[config.mk]
export PLATFORM = asap7
export DESIGN_NAME = pc_fetch_stage
export DESIGN_NICKNAME = d
export VERILOG_FILES = /design/src/rtl/pc_fetch_stage.sv
export SDC_FILE = /design/constraint.sdc
export NUM_CORES = 1
export LEC_CHECK = 0
export ABC_AREA = 0
export BUFFER_PORTS_ARGS = -buffer_cell BUFx2_ASAP7_75t_R
export CORE_MARGIN = 1
export CORE_UTILIZATION = 47
export CORNER = WC
export DETAILED_ROUTE_END_ITERATION = 16
export GPL_TIMING_DRIVEN = 0
export PLACE_DENSITY = 0.79
export SETUP_SLACK_MARGIN = 50.0
export SYNTH_ARGS = -nofsm -noshare
export SYNTH_HDL_FRONTEND = slang
export SYNTH_SLANG_ARGS = --single-unit
[constraint.sdc]
# times in ps, capacitances in fF
create_clock -name clk -period 450 [get_ports clk]
set_input_delay 67.5 -clock clk [delete_from_list [all_inputs] [get_ports clk]]
set_output_delay 67.5 -clock clk [all_outputs]
set_load 2 [all_outputs]
[src/rtl/pc_fetch_stage.sv]
// Fetch stage: PC register, PC+PC_INC feedback, IF/ID pipeline register with stall/flush/bubble control.
// Optional FETCH_PERF_CNT_EN adds saturating fetch and stall counters (perf_fetched, perf_stall).
module pc_fetch_stage #(
    parameter logic [31:0] RESET_PC      = 32'h0000_0000,
    parameter logic [31:0] PC_INC        = 32'd1,
    parameter int unsigned FLUSH_BUBBLES = 1
) (
    input  logic        clk,
    input  logic        rst,
    input  logic [31:0] next_pc,
    input  logic        stall,
    input  logic        flush,
    input  logic [31:0] imem_rdata,
    output logic [31:0] imem_addr,
    output logic [31:0] pc_plus_inc,
    output logic [31:0] if_id_pc,
    output logic [31:0] if_id_instr,
    output logic        if_id_valid
`ifdef FETCH_PERF_CNT_EN
    ,
    output logic [31:0] perf_fetched,
    output logic [31:0] perf_stall
`endif
);

    localparam logic [1:0] S_BOOT   = 2'd0;
    localparam logic [1:0] S_RUN    = 2'd1;
    localparam logic [1:0] S_BUBBLE = 2'd2;

    localparam logic [2:0] BUBBLE_RELOAD = 3'(FLUSH_BUBBLES - 1);

    logic [1:0] state;
    logic [2:0] count;
    logic       fetch_load;

    assign pc_plus_inc = imem_addr + PC_INC;
    assign fetch_load  = (state == S_RUN) && !stall && !flush;

    always_ff @(posedge clk) begin
        if (rst) begin
            imem_addr   <= RESET_PC;
            if_id_pc    <= '0;
            if_id_instr <= '0;
            if_id_valid <= 1'b0;
            state       <= S_BOOT;
            count       <= '0;
        end else if (state == S_BOOT) begin
            state <= S_RUN;
        end else if (flush) begin
            imem_addr   <= next_pc;
            if_id_instr <= '0;
            if_id_valid <= 1'b0;
            count       <= BUBBLE_RELOAD;
            state       <= (FLUSH_BUBBLES > 1) ? S_BUBBLE : S_RUN;
        end else if (fetch_load) begin
            imem_addr   <= next_pc;
            if_id_pc    <= imem_addr;
            if_id_instr <= imem_rdata;
            if_id_valid <= 1'b1;
        end else if (state == S_BUBBLE && !stall) begin
            // count holds the bubble edges still owed; the last one hands back to S_RUN
            imem_addr   <= next_pc;
            if_id_valid <= 1'b0;
            count       <= count - 3'd1;
            if (count <= 3'd1) begin
                state <= S_RUN;
            end
        end else if (state != S_RUN && state != S_BUBBLE) begin
            state <= S_RUN;
        end
    end

`ifdef FETCH_PERF_CNT_EN
    always_ff @(posedge clk) begin
        if (rst) begin
            perf_fetched <= '0;
            perf_stall   <= '0;
        end else begin
            if (fetch_load && perf_fetched != '1) begin
                perf_fetched <= perf_fetched + 32'd1;
            end
            if (stall && !flush && perf_stall != '1) begin
                perf_stall <= perf_stall + 32'd1;
            end
        end
    end
`endif

endmodule

==> results of run 1 <==
flip-flops by register name, summed over array words and instances (netlist names):
signal / flops
if_id_valid: 1
state: 1
imem_addr: 32
if_id_pc: 32
if_id_instr: 32
critical path: cells and delay by family, from the launching register on:
kind                      cells  cell delay, ps
buffers and inverters         3             103
and+or+nand+nor               3             201
DFF                           1              91
xor gates and xnor gates      1              36
path summary, 6_finish.rpt:
| check | end | slack (ps) | cells after the start |
|---|---|---|---|
| max | pc_plus_inc[28] | -149 | 7 |
| min | if_id_instr[23] | 20 | 3 |
| max reg2reg | if_id_instr[22] | 64 | 5 |
| min reg2reg | if_id_instr[25] | 125 | 3 |
cell usage after synthesis:
cell and count:
OR4x1 13, OA21x2 4, XNOR2x1 5, NAND2x1 64, BUFx6f 2, OA211x2 65
OR2x2 6, AOI22x1 1, DFFHQNx1 98, OR4x2 2, BUFx2 107, XNOR2x2 12
AO22x1 32, OR5x1 3, OR2x4 1, AOI21x1 4, INVx1 100, OAI21x1 4
AND2x2 36, NOR2x1 4, BUFx3 1, NOR3x1 4, XOR2x2 1, AO21x1 2
OR3x1 19
logic make-up after synthesis:
kind of cell    share of synthesized area
buf+inv                             0.176
simple gates                        0.195
compound gates                      0.188
flops                               0.400
xor+xnor                           0.0414
final cells by class:
type	instances	share of cell area
Inverter	100	0.0475
Sequential cell	98	0.307
Multi-Input combinational cell	282	0.328
Buffer	110	0.0889
Clock buffer	13	0.0202
Timing Repair Buffer	213	0.177
Clock inverter	3	0.00313
Tap cell	90	0.0282
per-layer routing:
metal	global-route usage	wire [um]
M7	0	0
M6	0	0
M5	0.0541	134
M4	0.0299	149
M3	0.204	829
M2	0.205	608
power breakdown:
group	switching [mW]	total [mW]	internal, mW
Clock	0.0693	0.136	0.0667
Sequential	0.00712	0.222	0.214
Combinational	0.0475	0.103	0.0542
Total	0.124	0.460	0.335
what timing repair did:
item,in CTS,in global routing
endpoints found under the setup margin,70,52
gates cloned,0,0
pin swaps,7,4
resized for setup,30,11
setup buffers,15,2
endpoints found under the hold margin,0,0
==> impl_metrics.py, run 1 <==
metrics = {
    "status": {
        "run_status": "complete, but fails checks",
        "failed_checks": "negative setup slack",
    },
    "sta": {
        "finalWorstSetupSlack_ps": -149,
        "period_share": 1.33,
        "clock_period_minus_final_worst_setup_slack_ps": 599,
        "final-max-slew-violation-count": 0,
        "setup-violations-final": 30,
        "fin_worst_skew_ps": 6.58,
        "achievable_clock_frequency_mhz": 1670,
        "max_slew_margin": 0.681,
        "rsz0062_at_grt": "yes",
        "timing.setup.tns_ps": -3260,
        "hold_slack_ps": 20.4,
        "worst_pin_slew_ps": 102,
        "finalHoldViolations": 0,
    },
    "clock_network": {
        "tritoncts": "built",
        "clk_latency_ps": 96,
        "clockRootBuffer": "BUFx4",
        "cts-htree-levels": 3,
        "cts_inserted_buffers": 9,
        "clk_path_buf_depth": 2,
        "clock_slew_at_reported_path_ffs_ps": 45,
        "cts_hold_bufs": 0,
        "cts.sink_count": 98,
    },
    "placed_design": {
        "dpl.hpwl_um": 1350,
        "place_worst_setup_slack_ps": -72.4,
        "place_area_um2": 88.6,
        "numPlacedInstances": 876,
        "gp_routability_congestion": 0.570,
        "number_of_i_o_port_buffers": 196,
    },
    "routing": {
        "routed_vias": 5818,
        "postRouteAntennaNets": 0,
        "dr_iter_0_viols": 114,
        "via_per_inst": 6.40,
        "first_pass_iters": 4,
        "route.final.wire_length_um": 1720,
        "detail_route.wl_per_cell_um": 1.89,
        "drt_drc_violations_left": 0,
    },
    "final_layout": {
        "drive_above_1_share": 0.575,
        "antenna-diode-count": 0,
        "net_count_of_the_finished_layout": 882,
        "multiInputGateArea_um2": 30.5,
        "flow.area_growth_from_synthesis_pct": 30.1,
        "layout_commonest_cell": "BUFx2",
        "most-common-layout-cells": "BUFx2 (292), INVx1 (98), DFFHQNx1 (98)",
        "final-instance-count-excl-fill": 909,
        "cell_area_after_layout_um2": 93.0,
        "share_of_the_core_filled_with_cells": 0.625,
        "area.sequential_um2": 28.6,
        "fillCellCount": 813,
    },
    "critical_path": {
        "crit_path_cell_trace": "OR5x1 > BUFx6f > OR4x1 > BUFx6f > OR3x1 > XNOR2x1 > BUFx3",
        "crit_top_cell": "BUFx6f",
        "critPathSlowestCell": "DFFHQNx1",
        "critical_path_peak_fanout": 9,
        "crit_path_start": "imem_addr[0]",
        "timing.critical_path.arrival_ps": 531,
        "data_required_time_of_the_worst_path_ps": 383,
        "regToRegStartpoint": "state[0]",
        "start_kind": "register",
        "setup.worst_path.class": "reg2out",
        "setup.worst_path.end_class": "primary output",
        "worst_path_largest_cell_delay_ps": 91,
    },
    "min_path": {
        "worst_hold_path_type": "in2reg",
        "hold_path_startpoint": "imem_rdata[23]",
    },
    "floorplan": {
        "fp.dieW_um": 14.3,
        "num_rows": 45,
        "design.portCount": 197,
        "initial_cell_density_of_the_core": 0.480,
        "design.core.area_um2": 149,
        "die-area_um2": 205,
        "die_height_um": 14.3,
    },
    "synthesis": {
        "synth_warnings": 1,
        "combined_area_of_all_synthesized_cells_um2": 71.5,
        "ys_types": 25,
        "synth.yosys.seq_area_share": 0.400,
        "yosys.area.top_type_share": 0.400,
        "synthesis.area_per_instance_um2": 0.121,
        "largest_cells_by_area_after_synthesis": "DFFHQNx1 (40%), BUFx2 (11%), OA211x2 (11%)",
        "syn_inst": 590,
        "synth_nets": 658,
        "synth_top_area_cell": "DFFHQNx1",
        "synth.ff_latch_count": 98,
    },
    "global_routing": {
        "first_global_vias": 5592,
        "grt_use_total": 0.101,
        "grt_max_degree": 17,
        "grt.overflow.total": 0,
        "grt_first_pass_wirelength_um": 2670,
    },
    "power": {
        "power_leakage_nw": 1280,
        "cellPowerDensity_mw_per_mm2": 4950,
        "total_power_mw": 0.460,
        "vdd_ir_drop_max_uv": 1850,
    },
    "run": {
        "number_of_violations_of_the_max_capacitance_limit": 0,
    },
}
Power figures use the tool's default switching activity.
==> run 2, diff against run 1 <==
SETUP_SLACK_MARGIN = 10.0   (was 50.0)
==> run 2 against run 1 <==
The run still ends with negative setup slack unresolved. Largest power group unchanged. Sequential share of layout area down 0.082 points. Setup slack gained 2.4 ps. Clock-buffer cell count increased by 2. Die area is the same. Critical path depth down 1. Wire length decreased by 0.64%. Worst hold slack better by 0.57 ps. Flip-flop and latch count did not move.
==> impl_metrics.py, run 2 (synthesis results as in run 1) <==
metrics = {
    "status": {
        "run_status": "complete, but fails checks",
        "failed_checks": "negative setup slack",
    },
    "sta": {
        "setup-violations-final": 28,
        "timing.setup.tns_ps": -3220,
        "finalWorstSetupSlack_ps": -146,
        "max_slew_margin": 0.674,
        "worst_pin_slew_ps": 104,
        "finalHoldViolations": 0,
        "fin_worst_skew_ps": 6.03,
        "final-max-slew-violation-count": 0,
        "achievable_clock_frequency_mhz": 1680,
        "hold_slack_ps": 21.0,
        "period_share": 1.33,
        "rsz0062_at_grt": "yes",
        "clock_period_minus_final_worst_setup_slack_ps": 596,
    },
    "final_layout": {
        "layout_commonest_cell": "BUFx2",
        "flow.area_growth_from_synthesis_pct": 30.5,
        "cell_area_after_layout_um2": 93.3,
        "drive_above_1_share": 0.574,
        "antenna-diode-count": 0,
        "share_of_the_core_filled_with_cells": 0.626,
        "top_regs": "if_id_instr x32, if_id_pc x32, imem_addr x32",
        "most-common-layout-cells": "BUFx2 (302), INVx1 (100), DFFHQNx1 (98)",
        "net_count_of_the_finished_layout": 887,
    },
    "routing": {
        "first_pass_iters": 4,
        "routed_vias": 5836,
        "dr_iter_0_viols": 131,
        "via_per_inst": 6.39,
        "postRouteAntennaNets": 0,
        "detail_route.wl_per_cell_um": 1.87,
        "route.final.wire_length_um": 1710,
        "drt_drc_violations_left": 0,
    },
    "power": {
        "total_power_mw": 0.454,
        "cellPowerDensity_mw_per_mm2": 4870,
        "power_leakage_nw": 1290,
        "vdd_ir_drop_max_uv": 1920,
    },
    "clock_network": {
        "clk_latency_ps": 95,
        "cts_inserted_buffers": 9,
        "clock_slew_at_reported_path_ffs_ps": 43,
        "clk_path_buf_depth": 2,
        "cts.sink_count": 98,
        "clockRootBuffer": "BUFx4",
        "tritoncts": "built",
        "cts-htree-levels": 3,
    },
    "floorplan": {
        "die-area_um2": 205,
        "num_rows": 45,
        "design.portCount": 197,
        "die_height_um": 14.3,
        "design.core.area_um2": 149,
        "fp.dieW_um": 14.3,
        "initial_cell_density_of_the_core": 0.480,
    },
    "global_routing": {
        "grt.overflow.total": 0,
        "first_global_vias": 5525,
        "grt_use_total": 0.0990,
        "grt_max_degree": 16,
        "grt_first_pass_wirelength_um": 2620,
    },
    "critical_path": {
        "data_required_time_of_the_worst_path_ps": 383,
        "setup.worst_path.end_class": "primary output",
        "reg2reg_depth": 5,
        "timing.critical_path.arrival_ps": 529,
        "setup.worst_path.class": "reg2out",
        "critical_path_peak_fanout": 8,
        "start_kind": "register",
    },
    "min_path": {
        "hold_path_depth": 3,
        "worst_hold_path_type": "in2reg",
    },
    "placed_design": {
        "dpl.hpwl_um": 1320,
        "number_of_i_o_port_buffers": 196,
        "gp_routability_congestion": 0.580,
        "place_area_um2": 88.6,
    },
    "run": {
        "number_of_violations_of_the_max_capacitance_limit": 0,
    },
}
==> run 2: cell types whose count changed in the layout (fill, tap and decap cells not counted), moves of 2 or more <==
cell    change
BUFx2      +10
BUFx3       -6
BUFx10      +2
BUFx6f      +2
INVx1       +2
INVx3       -2
==> run 2: worst max-delay path, cell delays in order, from the launching register on <==
cell	delay (ps)
DFFHQNx1	82
BUFx2	51
OR4x1	69
OR4x2	90
OR4x1	72
XNOR2x1	35
BUFx3	32
==> run 2: worst paths after layout <==
kind / startpoint / to / slack (ps)
min reg2reg: if_id_instr[20] / if_id_instr[20] / 124
max reg2reg: state[0] / if_id_instr[11] / 42
max: imem_addr[19] / pc_plus_inc[26] / -146
min: imem_rdata[19] / if_id_instr[19] / 21
==> run 2: layer usage <==
layer,part of all wire,GRT usage,wire length [um]
M2,0.35,0.203,603
M3,0.48,0.199,819
M4,0.097,0.0314,166
M5,0.071,0.0508,121
M6,0,0,0
M7,0,0,0
==> run 2: area by class of cell <==
type	count	area, um2
clock inverter	1	0.117
tap	90	2.62
inverter	100	4.37
fill	765	55.7
clock buffer	15	1.92
multi-input combinational	282	30.5
sequential	98	28.6
buffer	110	8.24
timing repair buffer	218	16.9
==> run 2: stage by stage <==
stage,cells,setup WS (ps)
2_1_floorplan,590,-26.2
3_3_place_gp,876,-73.4
3_5_place_dp,876,-69.3
4_1_cts,903,-152
5_1_grt,914,-160
6_report,914,-146
==> run 2: report_power, final <==
group | leakage [nW] | internal [mW] | switching [mW]
Clock | 36.8 | 0.0635 | 0.0661
Sequential | 264 | 0.215 | 0.00702
Combinational | 987 | 0.0544 | 0.0476
Total | 1290 | 0.332 | 0.121
==> run 2: what timing repair did <==
| action | in CTS | in global routing |
|---|---|---|
| endpoints found under the setup margin | 28 | 30 |
| setup buffers | 11 | 11 |
| pin swaps | 11 | 10 |
| gates resized for setup | 36 | 1 |
| hold buffers | 0 | 0 |
| cloned | 0 | 0 |
==> run 3, diff against run 2 <==
CORE_UTILIZATION = 52   (was 47)
PLACE_DENSITY = 0.83   (was 0.79)
clock period = 580 ps   (was 450 ps; I/O delays follow)
==> run 3 against run 2 <==
The run still ends with negative setup slack unresolved. Worst hold slack better by 18 ps. Cell area shrank 0.61%. Sequential power shrank 23%.
==> impl_metrics.py, run 3 (synthesis results as in run 1) <==
metrics = {
    "final_layout": {
        "drive_above_1_share": 0.574,
        "most-common-layout-cells": "BUFx2 (294), INVx1 (99), DFFHQNx1 (98)",
        "top_regs": "if_id_instr x32, if_id_pc x32, imem_addr x32",
        "layout_commonest_cell": "BUFx2",
        "flow.area_growth_from_synthesis_pct": 29.7,
        "antenna-diode-count": 0,
        "fillCellCount": 692,
        "net_count_of_the_finished_layout": 883,
        "final-instance-count-excl-fill": 906,
    },
    "floorplan": {
        "design.portCount": 197,
        "die-area_um2": 188,
        "initial_cell_density_of_the_core": 0.528,
        "num_rows": 43,
        "fp.dieW_um": 13.7,
        "design.core.area_um2": 135,
        "die_height_um": 13.7,
    },
    "status": {
        "run_status": "complete, but fails checks",
        "failed_checks": "negative setup slack",
    },
    "sta": {
        "timing.setup.tns_ps": -399,
        "achievable_clock_frequency_mhz": 1620,
        "rsz0062_at_grt": "yes",
        "final-max-slew-violation-count": 0,
        "period_share": 1.07,
        "setup-violations-final": 21,
        "finalWorstSetupSlack_ps": -37.7,
        "max_slew_margin": 0.687,
        "fin_worst_skew_ps": 7.64,
        "clock_period_minus_final_worst_setup_slack_ps": 618,
        "worst_pin_slew_ps": 100,
        "finalHoldViolations": 0,
    },
    "clock_network": {
        "cts-htree-levels": 3,
        "clk_latency_ps": 97,
        "clock_slew_at_reported_path_ffs_ps": 46,
        "cts_hold_bufs": 0,
        "cts.sink_count": 98,
        "clockRootBuffer": "BUFx4",
        "cts_inserted_buffers": 9,
        "clk_path_buf_depth": 2,
        "tritoncts": "built",
    },
    "global_routing": {
        "grt.overflow.total": 0,
        "grt_max_degree": 17,
        "grt.m2_usage": 0.226,
        "globalRoutem3Util": 0.215,
        "busiest_layer": "M2",
        "grt_first_pass_wirelength_um": 2640,
        "first_global_vias": 5541,
        "grt_use_total": 0.108,
        "m4_usage": 0.0348,
    },
    "run": {
        "number_of_violations_of_the_max_capacitance_limit": 0,
    },
    "critical_path": {
        "regToRegStartpoint": "state[0]",
        "critical_path_peak_fanout": 8,
        "setup.worst_path.class": "reg2out",
        "data_required_time_of_the_worst_path_ps": 493,
        "crit_path_start": "imem_addr[1]",
        "timing.critical_path.arrival_ps": 531,
        "start_kind": "register",
        "r2r_setup_slack_ps": 171,
        "r2r-end": "imem_addr[30]",
        "setup.worst_path.end_class": "primary output",
        "reg2reg_depth": 6,
        "setup.worst_path.end": "pc_plus_inc[28]",
    },
    "routing": {
        "via_per_inst": 6.39,
        "postRouteAntennaNets": 0,
        "dr_iter_0_viols": 104,
        "first_pass_iters": 4,
        "detail_route.wl_per_cell_um": 1.86,
        "routed_vias": 5788,
        "drt_drc_violations_left": 0,
        "route.final.wire_length_um": 1690,
    },
    "power": {
        "total_power_mw": 0.338,
        "power_leakage_nw": 1280,
        "cellPowerDensity_mw_per_mm2": 3650,
        "vdd_ir_drop_max_uv": 1900,
    },
    "placed_design": {
        "gp_routability_congestion": 0.551,
        "number_of_i_o_port_buffers": 196,
        "numPlacedInstances": 872,
        "dpl.hpwl_um": 1320,
    },
    "min_path": {
        "worst_hold_path_type": "in2reg",
        "hold_path_depth": 3,
    },
}
-- run 3: cell count changes in the layout (fill, tap and decap cells not counted) --
cell,change
INVx1,-1
INVx6,-1
NOR2x1,-1
INVx3,+3
INVx5,+3
BUFx3,+2
NOR2x2,+1
BUFx6f,+1
BUFx10,-3
BUFx2,-8
-- run 3: metal layers --
metal | routed length, um | vias up
M6 | 0 | 0
M1 | - | 2275
M7 | 0 | -
M5 | 114 | 0
M2 | 598 | 2939
M4 | 169 | 140
M3 | 802 | 434
-- run 3: how the worst min path moves through the flow --
| stage | to | startpoint | slack, ps |
|---|---|---|---|
| after floorplan | if_id_instr[0] | imem_rdata[0] | 124 |
| after global placement | if_id_instr[9] | if_id_instr[9] | 124 |
| after detailed placement | if_id_instr[1] | if_id_instr[1] | 123 |
| after CTS | if_id_instr[23] | imem_rdata[23] | 36 |
| after global routing | if_id_instr[31] | imem_rdata[31] | 31 |
| final | if_id_instr[31] | imem_rdata[31] | 39 |
-- run 3: per-stage QoR --
step,hold slack [ps],cell area [um2],utilization,worst slack (ps)
5_1_grt,31.4,92.7,0.685,-57.4
2_1_floorplan,124,71.5,-,76.8
6_report,39.3,92.7,0.685,-37.7
3_3_place_gp,124,88.3,0.652,32.9
3_5_place_dp,123,88.3,0.652,31.2
4_1_cts,36.3,92.5,0.683,-39.6
-- run 3: layout make-up --
class,count,area [um2],share of cell area
Buffer,110,8.24,0.0889
Timing Repair Buffer,214,16.7,0.181
Sequential cell,98,28.6,0.308
Clock buffer,11,1.20,0.0129
Inverter,100,4.40,0.0475
Tap cell,86,2.51,0.0271
Multi-Input combinational cell,282,30.6,0.330
Clock inverter,5,0.452,0.00488
-- run 3: critical path: stages, from the launching register on --
cell	delay [ps]
DFFHQNx1	88
OR5x1	83
BUFx6f	35
OR4x1	60
BUFx6f	37
OR3x1	58
XNOR2x1	36
BUFx3	32
-- run 3: timing repair --
item | 4_1_cts | 5_1_grt
pin swaps | 15 | 5
setup endpoints to repair | 22 | 24
resized for setup | 44 | 6
hold endpoints to repair | 0 | 0
setup buffers | 17 | 2
-- run 3: where the power goes --
| group | switching [mW] | internal [mW] | total, mW |
|---|---|---|---|
| Clock | 0.0534 | 0.0328 | 0.0862 |
| Combinational | 0.0367 | 0.0420 | 0.0796 |
| Sequential | 0.00555 | 0.166 | 0.172 |
